`src/rtl/csi2_rx_frame_ctrl_pkg.sv`:
```
// Shared definitions for the CSI-2 receive frame controller: data types,
// packet header field positions and the frame sequencer state encoding.
package csi2_rx_frame_ctrl_pkg;

  localparam logic [5:0] CSI2_DT_FS       = 6'h00;
  localparam logic [5:0] CSI2_DT_FE       = 6'h01;
  localparam logic [5:0] CSI2_DT_LS       = 6'h02;
  localparam logic [5:0] CSI2_DT_LE       = 6'h03;
  localparam logic [5:0] CSI2_DT_LONG_MIN = 6'h10;

  localparam int CSI2_DT_LSB = 0;
  localparam int CSI2_DT_MSB = 5;
  localparam int CSI2_VC_LSB = 6;
  localparam int CSI2_VC_MSB = 7;
  localparam int CSI2_WC_LSB = 8;
  localparam int CSI2_WC_MSB = 23;

  typedef enum logic [1:0] {
    ST_IDLE     = 2'd0,
    ST_WAIT_FS  = 2'd1,
    ST_IN_FRAME = 2'd2
  } csi2_frame_state_t;

endpackage

```
`src/rtl/csi2_rx_frame_ctrl_if.sv`:
```
// AXI4-Stream view of the packet converter output; the frame controller only
// monitors it, so there is no tready.
interface csi2_rx_frame_ctrl_if;
  logic        tvalid;
  logic [31:0] tdata;
  logic        tlast;

  modport master (output tvalid, tdata, tlast);
  modport slave  (input  tvalid, tdata, tlast);
endinterface

```
`src/rtl/csi2_rx_frame_ctrl.sv`:
```
// Frame-level sequencer for the CSI-2 receive path: gates the converter on frame
// boundaries, tracks FS/FE on one virtual channel, counts lines/errors, watchdog abort.
//
// state       | meaning
// ST_IDLE     | converter disabled, waiting for sw_enable_i
// ST_WAIT_FS  | converter enabled, discarding traffic until a Frame Start
// ST_IN_FRAME | inside a frame, counting lines, watchdog armed
module csi2_rx_frame_ctrl
  import csi2_rx_frame_ctrl_pkg::*;
#(
  parameter int TIMEOUT_CYCLES = 1_000_000,
  parameter int FRAME_CNT_W    = 32,
  parameter int ERR_CNT_W      = 16
) (
  input  logic                   clk_i,
  input  logic                   srst_i,
  input  logic                   sw_enable_i,
  input  logic [1:0]             cfg_vc_i,
  input  logic                   error_i,
  csi2_rx_frame_ctrl_if.slave    pkt,
  output logic                   rx_enable_o,
  output logic                   frame_active_o,
  output logic                   frame_start_o,
  output logic                   frame_done_o,
  output logic                   frame_err_o,
  output logic [15:0]            frame_num_o,
  output logic [15:0]            frame_lines_o,
  output logic [FRAME_CNT_W-1:0] frame_cnt_o,
  output logic [ERR_CNT_W-1:0]   err_cnt_o,
  output logic                   timeout_o
);

  localparam int TIMEOUT_W = $clog2(TIMEOUT_CYCLES + 1);
  localparam logic [TIMEOUT_W-1:0] WD_LOAD = TIMEOUT_W'(TIMEOUT_CYCLES - 1);

  csi2_frame_state_t      state_q;
  logic                   sop_q, stop_pending_q, err_seen_q;
  logic [15:0]            line_cnt_q;
  logic [TIMEOUT_W-1:0]   wd_q;
  logic                   rx_enable_q, frame_active_q, frame_start_q, frame_done_q;
  logic                   frame_err_q, timeout_q;
  logic [15:0]            frame_num_q, frame_lines_q;
  logic [FRAME_CNT_W-1:0] frame_cnt_q;
  logic [ERR_CNT_W-1:0]   err_cnt_q, err_cnt_d;

  logic [5:0]  hdr_dt;
  logic [1:0]  hdr_vc;
  logic [15:0] hdr_wc;
  logic        hdr_beat, is_fs, is_fe, is_line, stopping, fe_err;

  assign hdr_dt   = pkt.tdata[CSI2_DT_MSB:CSI2_DT_LSB];
  assign hdr_vc   = pkt.tdata[CSI2_VC_MSB:CSI2_VC_LSB];
  assign hdr_wc   = pkt.tdata[CSI2_WC_MSB:CSI2_WC_LSB];
  assign hdr_beat = pkt.tvalid & sop_q & (hdr_vc == cfg_vc_i);
  assign is_fs    = hdr_beat & (hdr_dt == CSI2_DT_FS);
  assign is_fe    = hdr_beat & (hdr_dt == CSI2_DT_FE);
  assign is_line  = hdr_beat & (hdr_dt >= CSI2_DT_LONG_MIN);
  assign stopping = stop_pending_q | ~sw_enable_i;
  // An error on the FE beat itself still belongs to the closing frame.
  assign fe_err   = err_seen_q | error_i;

  always_comb begin
    err_cnt_d = err_cnt_q;
    if (error_i && rx_enable_q && (err_cnt_q != '1)) err_cnt_d = err_cnt_q + 1'b1;
  end

  always_ff @(posedge clk_i or posedge srst_i) begin
    if (srst_i) begin
      state_q        <= ST_IDLE;
      sop_q          <= 1'b1;
      stop_pending_q <= 1'b0;
      err_seen_q     <= 1'b0;
      line_cnt_q     <= '0;
      wd_q           <= '0;
      rx_enable_q    <= 1'b0;
      frame_active_q <= 1'b0;
      frame_start_q  <= 1'b0;
      frame_done_q   <= 1'b0;
      frame_err_q    <= 1'b0;
      timeout_q      <= 1'b0;
      frame_num_q    <= '0;
      frame_lines_q  <= '0;
      frame_cnt_q    <= '0;
      err_cnt_q      <= '0;
    end else begin
      frame_start_q <= 1'b0;
      frame_done_q  <= 1'b0;
      timeout_q     <= 1'b0;
      err_cnt_q     <= err_cnt_d;
      if (pkt.tvalid) sop_q <= pkt.tlast;
      // Enable trails the state by a cycle so it is still high during the FE done pulse.
      rx_enable_q <= (state_q != ST_IDLE);

      case (state_q)
        ST_IDLE: begin
          if (sw_enable_i) state_q <= ST_WAIT_FS;
        end
        ST_WAIT_FS: begin
          if (!sw_enable_i) begin
            state_q <= ST_IDLE;
          end else if (is_fs) begin
            state_q        <= ST_IN_FRAME;
            frame_active_q <= 1'b1;
            frame_start_q  <= 1'b1;
            frame_num_q    <= hdr_wc;
            line_cnt_q     <= '0;
            err_seen_q     <= 1'b0;
            wd_q           <= WD_LOAD;
          end
        end
        ST_IN_FRAME: begin
          stop_pending_q <= ~sw_enable_i;
          if (error_i) err_seen_q <= 1'b1;
          if (is_line && (line_cnt_q != 16'hFFFF)) line_cnt_q <= line_cnt_q + 16'd1;
          if (pkt.tvalid)        wd_q <= WD_LOAD;
          else if (wd_q != '0)   wd_q <= wd_q - 1'b1;

          if (is_fe) begin
            frame_done_q   <= 1'b1;
            frame_err_q    <= fe_err;
            frame_lines_q  <= line_cnt_q;
            if (!fe_err) frame_cnt_q <= frame_cnt_q + 1'b1;
            frame_active_q <= 1'b0;
            stop_pending_q <= 1'b0;
            state_q        <= stopping ? ST_IDLE : ST_WAIT_FS;
          end else if (is_fs) begin
            // Missing FE: close the old frame as corrupted and open the new one.
            frame_done_q   <= 1'b1;
            frame_err_q    <= 1'b1;
            frame_lines_q  <= line_cnt_q;
            frame_start_q  <= 1'b1;
            frame_num_q    <= hdr_wc;
            line_cnt_q     <= '0;
            err_seen_q     <= 1'b0;
          end else if (!pkt.tvalid && (wd_q == '0)) begin
            timeout_q      <= 1'b1;
            frame_done_q   <= 1'b1;
            frame_err_q    <= 1'b1;
            frame_lines_q  <= line_cnt_q;
            frame_active_q <= 1'b0;
            stop_pending_q <= 1'b0;
            state_q        <= stopping ? ST_IDLE : ST_WAIT_FS;
          end
        end
        default: state_q <= ST_IDLE;
      endcase
    end
  end

  assign rx_enable_o    = rx_enable_q;
  assign frame_active_o = frame_active_q;
  assign frame_start_o  = frame_start_q;
  assign frame_done_o   = frame_done_q;
  assign frame_err_o    = frame_err_q;
  assign frame_num_o    = frame_num_q;
  assign frame_lines_o  = frame_lines_q;
  assign frame_cnt_o    = frame_cnt_q;
  assign err_cnt_o      = err_cnt_q;
  assign timeout_o      = timeout_q;

endmodule
```
`src/flat_wrapper.sv`:
```
// flat-port wrapper written by rule: the top's interface ports become plain ports
module csi2_rx_frame_ctrl_flat import csi2_rx_frame_ctrl_pkg::*;
#(
  parameter int TIMEOUT_CYCLES = 1_000_000,
  parameter int FRAME_CNT_W    = 32,
  parameter int ERR_CNT_W      = 16
)
  (clk_i, srst_i, sw_enable_i, cfg_vc_i, error_i, rx_enable_o, frame_active_o, frame_start_o, frame_done_o, frame_err_o, frame_num_o, frame_lines_o, frame_cnt_o, err_cnt_o, timeout_o, pkt_tvalid, pkt_tdata, pkt_tlast);
  csi2_rx_frame_ctrl_if pkt_i ();
  input  logic clk_i;
  input  logic srst_i;
  input  logic sw_enable_i;
  input  logic [1:0] cfg_vc_i;
  input  logic error_i;
  output logic rx_enable_o;
  output logic frame_active_o;
  output logic frame_start_o;
  output logic frame_done_o;
  output logic frame_err_o;
  output logic [15:0] frame_num_o;
  output logic [15:0] frame_lines_o;
  output logic [FRAME_CNT_W-1:0] frame_cnt_o;
  output logic [ERR_CNT_W-1:0] err_cnt_o;
  output logic timeout_o;
  input wire logic [$bits(pkt_i.tvalid)-1:0] pkt_tvalid;
  input wire logic [$bits(pkt_i.tdata)-1:0] pkt_tdata;
  input wire logic [$bits(pkt_i.tlast)-1:0] pkt_tlast;
  assign pkt_i.tvalid = pkt_tvalid;
  assign pkt_i.tdata = pkt_tdata;
  assign pkt_i.tlast = pkt_tlast;
  csi2_rx_frame_ctrl #(.TIMEOUT_CYCLES(TIMEOUT_CYCLES), .FRAME_CNT_W(FRAME_CNT_W), .ERR_CNT_W(ERR_CNT_W)) u_core (.clk_i(clk_i), .srst_i(srst_i), .sw_enable_i(sw_enable_i), .cfg_vc_i(cfg_vc_i), .error_i(error_i), .pkt(pkt_i), .rx_enable_o(rx_enable_o), .frame_active_o(frame_active_o), .frame_start_o(frame_start_o), .frame_done_o(frame_done_o), .frame_err_o(frame_err_o), .frame_num_o(frame_num_o), .frame_lines_o(frame_lines_o), .frame_cnt_o(frame_cnt_o), .err_cnt_o(err_cnt_o), .timeout_o(timeout_o));
endmodule
```
`config.mk`:
```
export PLATFORM = ihp-sg13g2
export DESIGN_NAME = csi2_rx_frame_ctrl_flat
export DESIGN_NICKNAME = d
export VERILOG_FILES = /design/src/rtl/csi2_rx_frame_ctrl_pkg.sv /design/src/rtl/csi2_rx_frame_ctrl_if.sv /design/src/rtl/csi2_rx_frame_ctrl.sv /design/src/flat_wrapper.sv
export SDC_FILE = /design/constraint.sdc
export NUM_CORES = 1
export LEC_CHECK = 0
export ABC_AREA = 1
export BUFFER_PORTS_ARGS = -buffer_cell sg13g2_buf_4
export CAP_MARGIN = 20
export CORE_UTILIZATION = 47
export DETAILED_ROUTE_END_ITERATION = 16
export PLACE_DENSITY_LB_ADDON = 0.2
export REMOVE_ABC_BUFFERS = 1
export SETUP_SLACK_MARGIN = 0.5
export SLEW_MARGIN = 20
export SYNTH_ARGS = -nofsm -noshare
export SYNTH_HDL_FRONTEND = slang
export SYNTH_SLANG_ARGS = --single-unit
export TNS_END_PERCENT = 20
```
`constraint.sdc`:
```
create_clock -name clk_i -period 3.7 [get_ports clk_i]
set_input_delay 0.74 -clock clk_i [delete_from_list [all_inputs] [get_ports clk_i]]
set_output_delay 0.74 -clock clk_i [all_outputs]
set_load 0.01 [all_outputs]
```
`ihp-sg13g2_excerpts/config.mk`:
```
# Excerpt of ihp-sg13g2/config.mk
# A value set with ?= is a default, which the design's own settings replace.
export DONT_USE_CELLS += \
sg13g2_lgcp_1 \
sg13g2_sighold \
sg13g2_slgcp_1 \
sg13g2_dfrbp_2
export MIN_ROUTING_LAYER    ?= Metal2
export MAX_ROUTING_LAYER    ?= Metal5
```
`ihp-sg13g2_excerpts/tech.lef`:
```
# Excerpt of ihp-sg13g2/lef/sg13g2_tech.lef
LAYER Metal1
  TYPE ROUTING ;
  DIRECTION HORIZONTAL ;
  PITCH 0.42 ;
  WIDTH 0.16 ;
END Metal1
LAYER Metal2
  TYPE ROUTING ;
  DIRECTION VERTICAL ;
  PITCH 0.48 ;
  WIDTH 0.20 ;
END Metal2
LAYER Metal3
  TYPE ROUTING ;
  DIRECTION HORIZONTAL ;
  PITCH 0.42 ;
  WIDTH 0.20 ;
END Metal3
LAYER Metal4
  TYPE ROUTING ;
  DIRECTION VERTICAL ;
  PITCH 0.48 ;
  WIDTH 0.20 ;
END Metal4
LAYER Metal5
  TYPE ROUTING ;
  DIRECTION HORIZONTAL ;
  PITCH 0.42 ;
  WIDTH 0.20 ;
END Metal5
# Excerpt of ihp-sg13g2/lef/sg13g2_stdcell.lef
SITE CoreSite
  CLASS CORE ;
  SIZE 0.48 BY 3.78 ;
END CoreSite
```
`ihp-sg13g2_excerpts/setRC.tcl`:
```
# Excerpt of ihp-sg13g2/setRC.tcl
# Resistance in kohm and capacitance in pF, per um of wire. Final timing uses extracted values instead.
set_layer_rc -layer Metal2 -resistance 2.53519E-03 -capacitance 1.69121E-04
set_layer_rc -layer Metal3 -resistance 1.54329E-03 -capacitance 1.82832E-04
set_layer_rc -layer Metal4 -resistance 6.31424E-04 -capacitance 1.66454E-04
set_layer_rc -layer Metal5 -resistance 6.84051E-04 -capacitance 8.57431E-05
set_wire_rc -signal -resistance 2.07259E-03 -capacitance 1.73072E-04
set_wire_rc -clock -resistance 2.48603E-03 -capacitance 1.44812E-04
```
`ihp-sg13g2_excerpts/cells.lib`:
```
/* Parts of the Liberty data used for synthesis and timing (excerpt, values as in the source). It
   holds, for a selection of cell families, the type with the most total area after synthesis (run
   1). It also covers part of the worst setup path after synthesis (run 1). Some of that path's arcs
   have their delay table, in full. Where several tables fit an arc's edges, the slowest sets its
   delay; tables that set no delay on this path are left out. The other tables are samples, cut to
   their first index points. Everything else is left out. */
/* ihp-sg13g2/lib/sg13g2_stdcell_typ_1p20V_25C.lib */
library (sg13g2_stdcell_typ_1p20V_25C) {
  delay_model : table_lookup;
  capacitive_load_unit (1,pf);
  leakage_power_unit : "1pW";
  time_unit : "1ns";
  voltage_unit : "1V";
  nom_temperature : 25;
  nom_voltage : 1.2;
  operating_conditions (sg13g2_stdcell_typ_1p20V_25C) {
    process : 1;
    temperature : 25;
    voltage : 1.2;
  }
  lu_table_template (TIMING_DELAY_7x7ds1) {
    variable_1 : input_net_transition;
    variable_2 : total_output_net_capacitance;
  }
  power_lut_template (passive_POWER_7x1ds1) {
    variable_1 : input_transition_time;
  }
  cell (sg13g2_dfrbpq_1) {
    area : 48.9888;
    cell_leakage_power : 510.516;
    pin (Q) {
      direction : "output";
      function : "IQ";
    }
    pin (CLK) {
      direction : "input";
      capacitance : 0.00276968;
      internal_power () {
        rise_power (passive_POWER_7x1ds1) {
          index_1 ("0.0186, 0.0966");
          values ( \
            "0.0110468, 0.0106605" \
          );
        }
      }
    }
    pin (D) {
      direction : "input";
      capacitance : 0.00141962;
    }
    pin (RESET_B) {
      direction : "input";
      capacitance : 0.00508666;
    }
    ff (IQ,IQN) {
      clear : "RESET_B'";
      clocked_on : "CLK";
      next_state : "D";
    }
  }
  cell (sg13g2_nand2_1) {
    area : 7.2576;
    cell_leakage_power : 81.2456;
    pin (Y) {
      direction : "output";
      function : "!(A*B)";
    }
    pin (A) {
      direction : "input";
      capacitance : 0.00288593;
    }
    pin (B) {
      direction : "input";
      capacitance : 0.00297812;
    }
  }
  cell (sg13g2_nand4_1) {
    area : 10.8864;
    pin (Y) {
      direction : "output";
      function : "!(A*B*C*D)";
      timing () {
        related_pin : "A";
        timing_sense : negative_unate;
        timing_type : combinational;
        cell_fall (TIMING_DELAY_7x7ds1) {
          index_1 ("0.0186, 0.0966, 0.174, 0.3294, 0.6408, 1.263, 2.5074");
          index_2 ("0.001, 0.0234, 0.039, 0.0648, 0.108, 0.18, 0.3");
          values ( \
            "0.0571422, 0.23621, 0.358715, 0.560983, 0.899797, 1.46363, 2.40448", \
            "0.0832838, 0.269501, 0.392465, 0.595222, 0.934148, 1.49842, 2.43911", \
            "0.101703, 0.302745, 0.426483, 0.629321, 0.968394, 1.53301, 2.47339", \
            "0.128065, 0.362824, 0.492718, 0.69756, 1.03638, 1.60097, 2.54196", \
            "0.166688, 0.458366, 0.607765, 0.829731, 1.17673, 1.74079, 2.68016", \
            "0.222943, 0.598115, 0.783269, 1.04512, 1.43144, 2.02012, 2.9652", \
            "0.306275, 0.798252, 1.03454, 1.36326, 1.83016, 2.50546, 3.51282" \
          );
        }
      }
    }
    pin (A) {
      direction : "input";
      capacitance : 0.00287103;
    }
    pin (B) {
      direction : "input";
      capacitance : 0.00301034;
    }
    pin (C) {
      direction : "input";
      capacitance : 0.00302907;
    }
    pin (D) {
      direction : "input";
      capacitance : 0.00299934;
    }
  }
  cell (sg13g2_nor3_2) {
    area : 16.3296;
    pin (Y) {
      direction : "output";
      function : "!(A+B+C)";
      timing () {
        related_pin : "C";
        timing_sense : negative_unate;
        timing_type : combinational;
        cell_rise (TIMING_DELAY_7x7ds1) {
          index_1 ("0.0186, 0.0966, 0.174, 0.3294, 0.6408, 1.263, 2.5074");
          index_2 ("0.001, 0.0468, 0.078, 0.1296, 0.216, 0.36, 0.6");
          values ( \
            "0.0462979, 0.253526, 0.390759, 0.617562, 0.997037, 1.62928, 2.68308", \
            "0.0695274, 0.282839, 0.420789, 0.648393, 1.02916, 1.66096, 2.71514", \
            "0.0837911, 0.313448, 0.451341, 0.678827, 1.05892, 1.69223, 2.74592", \
            "0.103388, 0.372808, 0.514885, 0.74282, 1.1224, 1.75539, 2.80949", \
            "0.131708, 0.469908, 0.631673, 0.872589, 1.25616, 1.88833, 2.94145", \
            "0.171893, 0.606864, 0.806901, 1.08925, 1.50625, 2.1514, 3.20189", \
            "0.229713, 0.794729, 1.05377, 1.40776, 1.91268, 2.63493, 3.73142" \
          );
        }
      }
    }
    pin (A) {
      direction : "input";
      capacitance : 0.00575969;
    }
    pin (B) {
      direction : "input";
      capacitance : 0.0057518;
    }
    pin (C) {
      direction : "input";
      capacitance : 0.00557185;
    }
  }
  cell (sg13g2_xnor2_1) {
    area : 14.5152;
    cell_leakage_power : 194.767;
    pin (Y) {
      direction : "output";
      function : "!(A^B)";
      timing () {
        related_pin : "B";
        timing_sense : positive_unate;
        timing_type : combinational;
        when : "A";
        cell_fall (TIMING_DELAY_7x7ds1) {
          index_1 ("0.0186, 0.0966, 0.174, 0.3294, 0.6408, 1.263, 2.5074");
          index_2 ("0.001, 0.0234, 0.039, 0.0648, 0.108, 0.18, 0.3");
          values ( \
            "0.0719399, 0.16319, 0.226812, 0.332832, 0.510714, 0.807499, 1.30246", \
            "0.103958, 0.197621, 0.261463, 0.36738, 0.544958, 0.841922, 1.3369", \
            "0.124748, 0.219568, 0.283388, 0.389361, 0.566959, 0.863857, 1.35867", \
            "0.154555, 0.252014, 0.315671, 0.421833, 0.598694, 0.895938, 1.39053", \
            "0.19492, 0.296388, 0.360298, 0.466335, 0.643191, 0.939194, 1.43381", \
            "0.244924, 0.354675, 0.419307, 0.524735, 0.701758, 0.997893, 1.49123", \
            "0.304219, 0.432399, 0.497355, 0.60497, 0.782212, 1.07803, 1.5721" \
          );
        }
      }
    }
    pin (A) {
      direction : "input";
      capacitance : 0.00562179;
    }
    pin (B) {
      direction : "input";
      capacitance : 0.00508831;
    }
  }
}
```
* Word level (Yosys, flattened, before mapping)
Index checks and enable logic that the tools add are counted.
** Word-level totals
- Register bits after elaboration :: 127
- Output and inout bits :: 86
- Logic and storage cells :: 118
** Operators by class
- Add/sub/neg operators :: 4
- Magnitude comparators :: 1
- Eq/ne operators :: 14
- Muxes and demuxes :: 55
- Bitwise logic cells :: 9
- Reductions and logical operators :: 19
** Operators by type and width (count)
- $mux 16 :: 11
- $mux 20 :: 4
- $pmux 16 s2 :: 2
- $pmux 20 s2 :: 1
- $add 16x1->16 const B :: 2
- $add 32x1->32 const B :: 1
- $ne 16x16->1 const B :: 2
- $mux 1 :: 27
- $logic_not 20->1 :: 1
- $reduce_bool 20->1 :: 1
- $sub 20x1->20 const B :: 1
- $mux 2 :: 6
- $reduce_and 3->1 :: 3
- $reduce_and 4->1 :: 2
- $eq 6x1->1 const B :: 1
- $ge 6x5->1 const B :: 1
- $logic_not 6->1 :: 1
- $ne 2x2->1 const B :: 3
- $ne 3x2->1 const B :: 2
- $pmux 1 s2 :: 3
- $pmux 2 s3 :: 1
- $and 1x1->1 :: 5
- $reduce_and 5->1 :: 1
- $logic_and 1x1->1 :: 4
- 13 further kinds :: 16

* Longest topological paths before layout
Gate-level depths: netlist (run 1).
- Word-level depth :: 8
- Mapped depth :: 20

* Worst setup path before layout (run 1)
Ideal clock, no wire load.
- Path type :: input-to-reg
- Start :: input port pkt_tdata[7]
- End :: register u_core.frame_cnt_q[31] (netlist: u_core.frame_cnt_o[31])
- Data arrival time :: 2.456 ns
- Path slack :: 1.121 ns
- Stages on the path :: 14
- Path through :: xor2_1 nor4_1 nand2_1 nor2b_1 nand2_1 buf_2 nor3_1 nand4_1 buf_1 nor3_2 nand3_1 nor3_1 nand2_1 xnor2_1
** Between the ends
- Longest elaborated chain between the ends :: 4
** Ends and longest elaborated chain
- start: declaration :: line flat_wrapper.sv:26 : input wire logic [$bits(pkt_i.tdata)-1:0] pkt_tdata;
- $eq 2x2->1 :: line csi2_rx_frame_ctrl.sv:54 : assign hdr_beat = pkt.tvalid & sop_q & (hdr_vc == cfg_vc_i);
- $and 1x1->1 :: line csi2_rx_frame_ctrl.sv:54
- $and 1x1->1 :: line csi2_rx_frame_ctrl.sv:56 : assign is_fe = hdr_beat & (hdr_dt == CSI2_DT_FE);
- $reduce_and 3->1 (no line)
- end signal: assignment :: line csi2_rx_frame_ctrl.sv:122 : if (!fe_err) frame_cnt_q <= frame_cnt_q + 1'b1;
- end: declaration :: line csi2_rx_frame_ctrl.sv:43 : logic [FRAME_CNT_W-1:0] frame_cnt_q;
No other way between the ends.
A chain may end at the register's enable or synchronous reset.

* Final worst setup path (run 1)
- Start :: register u_core.wd_q[0]
- End :: register u_core.wd_q[5]
** Between the ends
- Longest elaborated chain between the ends :: 4
- Elaborated cells on any way between the ends :: 7
- Those cells by class :: add/sub: 1; eq/ne: 1; mux: 3; reduce/logical: 2
** Ends and longest elaborated chain
- start: declaration :: line csi2_rx_frame_ctrl.sv:39 : logic [TIMEOUT_W-1:0] wd_q;
- start signal: assignment :: line csi2_rx_frame_ctrl.sv:116 : else if (wd_q != '0) wd_q <= wd_q - 1'b1;
- $sub 20x1->20 :: line csi2_rx_frame_ctrl.sv:116
- $mux 20 :: line csi2_rx_frame_ctrl.sv:116
- $mux 20 :: line csi2_rx_frame_ctrl.sv:115 : if (pkt.tvalid) wd_q <= WD_LOAD;
- $pmux 20 s2 :: line csi2_rx_frame_ctrl.sv:94 : case (state_q)
Several ways; a longest one is shown, not always the timed one. The select of a mux whose other input is x is not followed.

* Use of the excerpt's cells after synthesis (run 1)
** Instances and area
- dfrbpq_1 :: count 127, area 6221.6 um^2
- nand2_1 :: count 81, area 587.9 um^2
- xnor2_1 :: count 28, area 406.4 um^2
- nand4_1 :: count 10, area 108.9 um^2
- nor3_2 :: count 4, area 65.3 um^2
- other types (22) :: count 355, area 3255.0 um^2
- all cells :: count 605, area 10645.1 um^2

* Worst setup path after synthesis (run 1), arc by arc
Ideal clock, no wire load.
** Start of the path
- Path type :: input-to-reg
- Arrival at the input port :: 0.7400 ns
** Arcs
- xor2_1 :: pins A->X, edge in and out fall->fall, slew at the input 0.0000 ns, load capacitance 0.0027 pF, arc delay 0.0855 ns, output arrival 0.8255 ns
- nor4_1 :: pins D->Y, edge in and out fall->rise, slew at the input 0.0353 ns, load capacitance 0.0091 pF, arc delay 0.1742 ns, output arrival 0.9997 ns
- nand2_1 :: pins B->Y, edge in and out rise->fall, slew at the input 0.2126 ns, load capacitance 0.0110 pF, arc delay 0.1371 ns, output arrival 1.1368 ns
- nor2b_1 :: pins A->Y, edge in and out fall->rise, slew at the input 0.0957 ns, load capacitance 0.0058 pF, arc delay 0.0894 ns, output arrival 1.2261 ns
- nand2_1 :: pins A->Y, edge in and out rise->fall, slew at the input 0.0799 ns, load capacitance 0.0026 pF, arc delay 0.0557 ns, output arrival 1.2818 ns
- buf_2 :: pins A->X, edge in and out fall->fall, slew at the input 0.0430 ns, load capacitance 0.0322 pF, arc delay 0.1146 ns, output arrival 1.3964 ns
- nor3_1 :: pins C->Y, edge in and out fall->rise, slew at the input 0.0612 ns, load capacitance 0.0137 pF, arc delay 0.1836 ns, output arrival 1.5800 ns
- nand4_1 :: pins A->Y, edge in and out rise->fall, slew at the input 0.2091 ns, load capacitance 0.0022 pF, arc delay 0.1192 ns, output arrival 1.6991 ns
- buf_1 :: pins A->X, edge in and out fall->fall, slew at the input 0.0934 ns, load capacitance 0.0215 pF, arc delay 0.1360 ns, output arrival 1.8351 ns
- nor3_2 :: pins C->Y, edge in and out fall->rise, slew at the input 0.0750 ns, load capacitance 0.0141 pF, arc delay 0.1237 ns, output arrival 1.9588 ns
- nand3_1 :: pins A->Y, edge in and out rise->fall, slew at the input 0.1336 ns, load capacitance 0.0130 pF, arc delay 0.1609 ns, output arrival 2.1197 ns
- nor3_1 :: pins C->Y, edge in and out fall->rise, slew at the input 0.1426 ns, load capacitance 0.0081 pF, arc delay 0.1579 ns, output arrival 2.2776 ns
- nand2_1 :: pins A->Y, edge in and out rise->fall, slew at the input 0.1547 ns, load capacitance 0.0051 pF, arc delay 0.0861 ns, output arrival 2.3637 ns
- xnor2_1 :: pins B->Y, edge in and out fall->fall, slew at the input 0.0646 ns, load capacitance 0.0014 pF, arc delay 0.0926 ns, output arrival 2.4563 ns
** End of the path
- Data arrival time :: 2.4563 ns
- Required time :: 3.5770 ns
- Path slack :: 1.1207 ns

==> results of run 1 <==
area by class of cell:
cell class	count	area, um2	share of cell area [%]
clock buffers	49	1500	10.8
multi-input cells	393	3830	27.4
flip-flops and latches	127	6220	44.6
repair buffers	161	2020	14.5
inverters	69	376	2.69
clock inverters	1	5.44	0.0390
flip-flops by register name, summed over array words and instances (netlist names):
register / flops
u_core.line_cnt_q: 16
u_core.frame_lines_o: 16
u_core.err_seen_q: 1
u_core.frame_start_o: 1
u_core.frame_err_o: 1
u_core.err_cnt_o: 16
u_core.timeout_o: 1
u_core.sop_q: 1
u_core.wd_q: 20
u_core.frame_num_o: 16
u_core.stop_pending_q: 1
u_core.state_q: 2
u_core.frame_active_o: 1
u_core.rx_enable_o: 1
u_core.frame_done_o: 1
u_core.frame_cnt_o: 32
metrics by stage:
step / cells / setup slack, ns / hold slack (ns)
6_report: 800 / 0.818 / 0.282
3_3_place_gp: 745 / 0.722 / 0.274
4_1_cts: 795 / 0.679 / 0.286
2_1_floorplan: 589 / 0.580 / 0.266
5_1_grt: 800 / 0.497 / 0.300
3_5_place_dp: 745 / 0.600 / 0.281
how the worst max path moves through the flow:
stage                         from                     end  slack (ns)  cells past startpoint
finish              u_core.wd_q[0]          u_core.wd_q[5]        0.82                     18
CTS                 u_core.wd_q[0]          u_core.wd_q[5]        0.68                     16
detailed placement      pkt_tvalid  u_core.frame_cnt_o[31]        0.60                     14
global placement        pkt_tvalid  u_core.frame_cnt_o[31]        0.72                     14
global route        u_core.wd_q[0]          u_core.wd_q[6]        0.50                     18
floorplan                   srst_i     u_core.err_cnt_o[0]        0.58                      1
cells by family after synthesis:
| logic type | after synthesis | share of synthesized area (%) |
|---|---|---|
| DFF | 127 | 58.4 |
| muxes | 16 | 2.73 |
| AOI/OAI and AO/OA | 62 | 5.37 |
| buffers and inverters | 85 | 5.56 |
| xor gates and xnor gates | 41 | 5.59 |
| and+or+nand+nor | 274 | 22.3 |
layout by cell type (no fill, tap or decap), types with 4 or more instances in the layout:
master,instances
nor4_1,7
nand2b_1,4
nand2_2,21
nand2_1,81
and3_1,6
inv_1,70
and2_1,4
nor2_1,53
buf_4,117
nor2b_1,21
buf_16,16
nor3_2,4
buf_8,33
o21ai_1,33
nand4_1,10
dfrbpq_1,127
nor3_1,24
mux2_1,16
xor2_1,13
xnor2_1,28
a21oi_1,27
buf_1,41
nand3_1,35
critical path: stages (launching register included):
cell	delay (ns)
dfrbpq_1	0.20
nor2_2	0.10
nand4_1	0.26
nor3_2	0.24
nand4_1	0.20
buf_2	0.13
nor3_2	0.11
nand4_1	0.13
buf_2	0.12
nor3_2	0.14
nand2_1	0.10
nor2_1	0.09
nand3_1	0.14
nand2_1	0.15
buf_2	0.16
buf_1	0.16
buf_1	0.19
nand2_1	0.09
o21ai_1	0.04
power by group through the flow:
stage	Clock (W)	Sequential, W	Combinational, W
CTS	0.00180	0.00195	0.000196
floorplan	0	0.00198	0.0000825
detailed placement	0	0.00197	0.000194
finish	0.00178	0.00195	0.000192
global route	0.00187	0.00196	0.000212
global placement	0	0.00197	0.000190
per-layer routing:
layer   global-route usage, %  wire length [um]  vias up
Metal1                      -                 -     2464
Metal3                   12.5              8730       61
Metal5                      0                 0        -
Metal2                   18.7             10100     2066
Metal4                  0.170               263        0
==> results_dict.tcl, run 1 <==
set metrics [dict create \
    nNetsFinal 841 \
    post-route-util_pct 63.2 \
    cts_buffer_depth 3 \
    power_density_nw_per_um2 281 \
    critPathCaptureType "register" \
    switching_share_pct 15.9 \
    finish.instance_area_um2 14000 \
    criticalPathCategory "register to register" \
    reg2reg_from "u_core.wd_q[0]" \
    ys_ff_latch 127 \
    ys_types 27 \
    insertion_delay_ns 0.36 \
    dr.pass1.iters 4 \
    synth_largest_area_cell "dfrbpq_1" \
    syn_area_per_cell_um2 17.6 \
    vias_per_cell 5.74 \
    p_switching_w 0.000623 \
    die_h_um 185 \
    port-buffer-count 117 \
    p_total_w 0.00392 \
    rrSetupSlack_ns 0.82 \
    setup_viol 0 \
    synth_area_um2 10600 \
    grt_pass1_wl_um 30700 \
    clk_pin_slew_ns 0.02 \
    drt_iter0_drc 231 \
    skew_ns 0.00849 \
    dpl.hpwl_um 14300 \
    drt_wl_total_um 19100 \
    dpl_cell_area_um2 12400 \
    seq_area_frac_synth_pct 58.4 \
    h-tree-depth 5 \
    slew_headroom_pct 86.8 \
    drv_fanout 1 \
    slew_violations 0 \
    die_width_um 185 \
    min_path_type "register to register" \
    hold_violations 0 \
    ioPinCount 126 \
    fmax_mhz 347 \
    grt_max_degree 17 \
    grt_pass1_vias 4852 \
    rsz0062_at_grt "false" \
    leakagePower_nw 619 \
    rr_worst_depth 18 \
    nFillCells 1086 \
    yosys_warnings 1 \
    worst_ep_arrival_time_ns 3.12 \
    reg2reg_to "u_core.wd_q[5]" \
    setup_tns_ns 0 \
    cp-start-kind "register" \
    cts-resized-gates 0 \
    tightest_slew_ns 0.332 \
    overflow 0 \
    drcViolationCount 0 \
    root_buffer "buf_8" \
    synth.most_common_cell "dfrbpq_1" \
    ant_nets 0 \
    grt_usage_pct 7.68 \
    clockPowerShare_pct 45.3 \
    p_int_w 0.00330 \
    drive_gt1_share_pct 24.4 \
    drv_cap 0 \
    synth_top_area_share_pct 58.4 \
    status "finished with violations" \
    tapCellCount 0 \
    violations "max-fanout violations" \
    hold-path-endpoint "u_core.frame_cnt_o[31]" \
    numCtsBuffers 49 \
    cts_num_sinks 127 \
    ir_drop_mv 9.65 \
    core_um2 22100 \
    seqPwrFrac_pct 49.8 \
    crit_required_ns 3.93 \
    syn_inst 605 \
    place_congestion 0.540 \
    syn_to_final_growth_pct 31.2 \
    hold_path_depth 1 \
    die-area_um2 34400 \
    core.rowCount 39 \
    finalCriticalPeriod_ns 2.88 \
    synth_ff_type "dfrbpq_1" \
    start_util_pct 48.2 \
    synth_area_leaders "dfrbpq_1 (58%), nand2_1 (5.5%), xnor2_1 (3.8%)" \
    cts_tree "done" \
    num_antenna_cells 0 \
    synth_common_cells "dfrbpq_1 (127), nand2_1 (81), inv_1 (69)" \
    pwr-share-comb_pct 4.9 \
    antenna_found_initial 0 \
    cts_setup_buffers 0 \
    path_max_fanout 8 \
    fin_crit_sh_pct 77.9 \
    routedWlPerCell_um 23.9 \
    postCtsHoldBufs 0 \
    min-delay-start "u_core.frame_cnt_o[31]" \
    num_vias 4591 \
]
Note: power is estimated with default switching activity, not from simulation.
==> run 2, diff against run 1 <==
Settings changed: ABC_AREA 1 to 0.
Clock period 3.7 ns to 2.48 ns, I/O delays scaled along.
==> results_dict.tcl, run 2 <==
set metrics [dict create \
    status "finished with violations" \
    violations "max-fanout violations" \
    syn_inst 598 \
    core_um2 23500 \
    reg2reg_from "u_core.wd_q[3]" \
    nFillCells 1136 \
    crit_required_ns 2.72 \
    dpl_cell_area_um2 13000 \
    critPathCaptureType "register" \
    synth_simple_gate_area_share_pct 22.0 \
    drv_fanout 1 \
    tapCellCount 0 \
    crit_path_end "u_core.frame_lines_o[10]" \
    criticalPathCategory "register to register" \
    register_area_um2 6220 \
    dpl.hpwl_um 16300 \
    grt_pass1_vias 5029 \
    die-area_um2 36500 \
    cts_setup_buffers 0 \
    cpMaxStageDelayCell "nor4_2" \
    insertion_delay_ns 0.37 \
    max_stage_delay_ns 0.30 \
    num_vias 4842 \
    min-delay-start "u_core.frame_cnt_o[31]" \
    place_ws_ns 0.515 \
    drt_wl_total_um 21700 \
    h-tree-depth 5 \
    multi_input_area_um2 4630 \
    dp_cells 715 \
    cp-start-kind "register" \
    drcViolationCount 0 \
    reg2reg_to "u_core.frame_lines_o[10]" \
    cts_num_sinks 127 \
    dr.pass1.iters 6 \
    ys_ff_latch 127 \
    synth-compound-area-share_pct 6.13 \
    syn_to_final_growth_pct 26.3 \
    muxShareOfSynthArea_pct 5.48 \
    layout_commonest_cell "dfrbpq_1" \
    syn_area_per_cell_um2 19.2 \
    setup_tns_ns 0 \
    grt_usage_pct 8.09 \
    synth_top_area_share_pct 54.3 \
    setup_viol 0 \
    slew_violations 0 \
    finish.instance_area_um2 14500 \
    nNetsFinal 806 \
    largest_register_ffs 32 \
    root_buffer "buf_8" \
    synth_largest_area_cell "dfrbpq_1" \
    rr_worst_depth 6 \
    clk_pin_slew_ns 0.02 \
    hold_violations 0 \
    worst_hold_slack_ns 0.275 \
    fin_crit_sh_pct 71.3 \
    synth_ff_type "dfrbpq_1" \
    drive_gt1_share_pct 24.6 \
    yosys_warnings 1 \
    die_width_um 191 \
    worst_ep_arrival_time_ns 2.01 \
    setup_ws_ns 0.712 \
    rrSetupSlack_ns 0.71 \
    ant_nets 0 \
    skew_ns 0.00399 \
    synth.most_common_cell "dfrbpq_1" \
    grt_max_degree 17 \
    cts_buffer_depth 3 \
    ys_types 38 \
    power_density_nw_per_um2 396 \
    finalCriticalPeriod_ns 1.77 \
    synth_common_cells "dfrbpq_1 (127), nand3_1 (36), xnor2_1 (36)" \
    ir_drop_mv 6.61 \
    numCtsBuffers 49 \
    place_congestion 0.503 \
    num_antenna_cells 0 \
    tightest_slew_ns 0.548 \
    ioPinCount 126 \
    routedWlPerCell_um 28.4 \
    rsz0062_at_grt "false" \
    drt_iter0_drc 248 \
    final_cell_mix "dfrbpq_1 (127), buf_4 (117), xnor2_1 (36), nand3_1 (36), buf_1 (36)" \
    startpoint "u_core.wd_q[3]" \
    cts_tree "done" \
    cp_cell_sequence "nor4_2 -> and4_2 -> a22oi_1 -> nor2_2 -> buf_1 -> mux2_2" \
    fmax_mhz 566 \
    overflow 0 \
    synthXorXnorAreaFrac_pct 6.84 \
    slew_headroom_pct 78.1 \
    postCtsHoldBufs 0 \
    synth_area_um2 11500 \
    core.rowCount 40 \
    min_path_type "register to register" \
    drv_cap 0 \
    start_util_pct 48.7 \
    antenna_found_initial 0 \
    leakagePower_nw 687 \
    final_cells 765 \
    grt_pass1_wl_um 34000 \
    cts-resized-gates 0 \
    port-buffer-count 117 \
    path_max_fanout 8 \
    die_h_um 191 \
    seq_area_frac_synth_pct 54.3 \
    synth_comb_area_leader "simple AND/OR/NAND/NOR gates" \
    synth_area_leaders "dfrbpq_1 (54%), xnor2_1 (4.6%), mux2_1 (4.4%)" \
    vias_per_cell 6.33 \
]
==> run 2: cell types whose count changed in the layout (fill, tap and decap cells not counted), moves of 8 or more <==
cell	change
a21oi_1	-10
nand2_2	-20
nor2_1	-19
nand2_1	-48
or4_1	+9
nand4_1	+19
nor2b_1	-14
and4_1	+11
xnor2_1	+8
inv_1	-46
mux2_1	+12
or2_1	+8
a21o_1	+10
==> run 2: kinds of logic (layout without fill, tap and decap cells) <==
| kind of cell | after synthesis | count (layout) |
|---|---|---|
| xor+xnor | 54 | 54 |
| buf+inv | 61 | 228 |
| mux | 34 | 34 |
| flops | 127 | 127 |
| simple gates | 252 | 252 |
| compound gates | 70 | 70 |
==> run 2: metrics by stage <==
| stage | utilization [%] | total power, W |
|---|---|---|
| floorplan | - | 0.00298 |
| global placement | 55.1 | 0.00309 |
| detailed placement | 55.1 | 0.00310 |
| CTS | 61.5 | 0.00576 |
| global route | 61.5 | 0.00590 |
| finish | 61.5 | 0.00573 |
==> run 2: cell type report <==
type | count | share of cell area (%)
sequential | 127 | 43.0
multi-input combinational | 410 | 32.0
timing repair buffer | 154 | 13.6
clock buffer | 49 | 10.4
inverter | 24 | 0.941
clock inverter | 1 | 0.0376
==> run 2: worst max-delay path: cells and delay by family, from the launching register on <==
| kind | cells | cell delay (ns) |
|---|---|---|
| simple gates | 3 | 0.79 |
| flops | 1 | 0.23 |
| mux | 1 | 0.24 |
| buf+inv | 1 | 0.27 |
| compound gates | 1 | 0.13 |
==> run 2: worst min-delay path by stage <==
stage	end	cells after the start	slack (ns)
floorplan	u_core.err_seen_q	2	0.26
global placement	u_core.frame_cnt_o[31]	1	0.27
detailed placement	u_core.frame_cnt_o[31]	1	0.27
CTS	u_core.sop_q	2	0.27
global route	u_core.sop_q	2	0.26
finish	u_core.frame_cnt_o[31]	1	0.28
==> run 2: where the power goes <==
group	switching [W]	internal (W)	total [W]
registers	0.0000484	0.00282	0.00287
logic	0.0000977	0.000107	0.000205
clock network	0.000746	0.00191	0.00266
total	0.000892	0.00484	0.00573
==> run 2: metal layers <==
layer	routed length [um]	global-route usage [%]
Metal3	9670	12.8
Metal2	11700	20.4
Metal4	335	0
Metal5	0	0
==> run 3, diff against run 2 <==
Clock period 2.48 ns to 1.85 ns, I/O delays scaled along.
==> results_dict.tcl, run 3 (same netlist as run 2, synthesis figures left out) <==
set metrics [dict create \
    insertion_delay_ns 0.37 \
    hold_violations 0 \
    drcViolationCount 0 \
    grt_max_degree 17 \
    worst_ep_arrival_time_ns 1.60 \
    slew_violations 0 \
    cp_num_cells 6 \
    drt_wl_total_um 23100 \
    grt_pass1_vias 5069 \
    startpoint "u_core.wd_q[17]" \
    final_cell_mix "buf_4 (125), dfrbpq_1 (120), buf_1 (74)" \
    drv_fanout 1 \
    drv_cap 0 \
    power_density_nw_per_um2 507 \
    crit_required_ns 2.09 \
    place_congestion 0.502 \
    dpl.hpwl_um 16400 \
    violations "max-fanout violations" \
    largest_register_ffs 32 \
    ir_drop_mv 34.7 \
    finalCriticalPeriod_ns 1.36 \
    pwr-share-comb_pct 3.7 \
    drt_iter0_drc 359 \
    path_max_fanout 8 \
    postCtsHoldBufs 0 \
    switching_share_pct 15.7 \
    dp_cells 726 \
    skew_ns 0.0125 \
    root_buffer "buf_8" \
    port-buffer-count 117 \
    final_cells 827 \
    status "finished with violations" \
    core_um2 23500 \
    seqPwrFrac_pct 50.0 \
    routedWlPerCell_um 27.9 \
    worst-path-buf-inv 1 \
    grt_usage_pct 8.17 \
    clockPowerShare_pct 46.3 \
    cts_buffer_depth 3 \
    overflow 0 \
    slew_headroom_pct 89.7 \
    p_int_w 0.00649 \
    rr_worst_depth 6 \
    setup_tns_ns 0 \
    cp-start-kind "register" \
    cp_top_family "simple AND/OR/NAND/NOR gates" \
    nNetsFinal 868 \
    num_antenna_cells 0 \
    die-area_um2 36500 \
    p_switching_w 0.00121 \
    num_vias 5233 \
    cts_tree "done" \
    rsz0062_at_grt "true" \
    die_width_um 191 \
    cpMaxStageDelayCell "or4_1" \
    finish.instance_area_um2 15200 \
    dr.pass1.iters 4 \
    antenna_found_initial 0 \
    syn_to_final_growth_pct 32.6 \
    critPathCaptureType "register" \
    nFillCells 1108 \
    rrSetupSlack_ns 0.49 \
    vias_per_cell 6.33 \
    fin_crit_sh_pct 73.6 \
    ioPinCount 126 \
    cp_cell_sequence "or4_1 -> nor4_2 -> a22oi_1 -> nor2_2 -> buf_8 -> mux2_2" \
    die_h_um 191 \
    tapCellCount 0 \
    reg2reg_from "u_core.wd_q[17]" \
    crit_path_end "u_core.frame_lines_o[15]" \
    grt_pass1_wl_um 34500 \
    setup_viol 0 \
    reg2reg_to "u_core.frame_lines_o[15]" \
    start_util_pct 48.7 \
    drive_gt1_share_pct 29.0 \
    cts_num_sinks 127 \
    max_stage_delay_ns 0.23 \
    dpl_cell_area_um2 13100 \
    leakagePower_nw 651 \
    layout_commonest_cell "buf_4" \
    criticalPathCategory "register to register" \
    tightest_slew_ns 0.259 \
    ant_nets 0 \
    min_path_type "input port to register" \
    h-tree-depth 5 \
    numCtsBuffers 49 \
    fmax_mhz 734 \
    worst_hold_slack_ns 0.165 \
    core.rowCount 40 \
    clk_pin_slew_ns 0.03 \
]
[run 3: how the worst min path moves through the flow]
stage / start / end / slack [ns] / depth (start not counted)
detailed placement: u_core.frame_cnt_o[31] / u_core.frame_cnt_o[31] / 0.27 / 1
global route: sw_enable_i / u_core.stop_pending_q / 0.13 / 2
CTS: sw_enable_i / u_core.stop_pending_q / 0.15 / 2
finish: pkt_tlast / u_core.sop_q / 0.17 / 2
global placement: u_core.frame_cnt_o[31] / u_core.frame_cnt_o[31] / 0.27 / 1
floorplan: u_core.err_seen_q / u_core.err_seen_q / 0.26 / 2
[run 3: power groups by stage]
stage | Clock, W | Combinational, W | Sequential (W)
after floorplan | 0 | 0.000109 | 0.00389
after global placement | 0 | 0.000277 | 0.00387
after detailed placement | 0 | 0.000282 | 0.00388
after CTS | 0.00360 | 0.000285 | 0.00385
after global routing | 0.00374 | 0.000310 | 0.00386
final | 0.00357 | 0.000284 | 0.00385
[run 3: what timing repair did]
| action | CTS | global route |
|---|---|---|
| pin swaps | 5 | 22 |
| endpoints found under the hold margin | 0 | 0 |
| setup buffers | 14 | 37 |
| setup endpoints to repair | 54 | 84 |
| resized for setup | 9 | 35 |
[run 3: metal layers]
layer   global-route usage, %  wire (um)  vias up
Metal1                      -          -     2684
Metal2                   20.8      12300     2415
Metal3                   12.7       9870      134
Metal4                 0.0733        875        0
Metal5                      0          0        -
[run 3: final cells by class]
cell class                 count  area [um2]  share of cell area, %
sequential                   127        6230                   41.1
multi-input combinational    410        4750                   31.3
timing repair buffer         216        2550                   16.8
clock buffer                  49        1500                   9.91
inverter                      24         136                  0.896
clock inverter                 1        5.44                 0.0359
[run 3: per-stage QoR]
| stage | setup WS [ns] | util [%] | power (W) |
|---|---|---|---|
| 6_report | 0.488 | 64.6 | 0.00770 |
| 5_1_grt | 0.416 | 64.6 | 0.00791 |
| 4_1_cts | 0.453 | 62.7 | 0.00773 |
| 3_5_place_dp | 0.119 | 55.6 | 0.00416 |
| 3_3_place_gp | 0.175 | 55.6 | 0.00415 |
| 2_1_floorplan | -0.900 | - | 0.00400 |
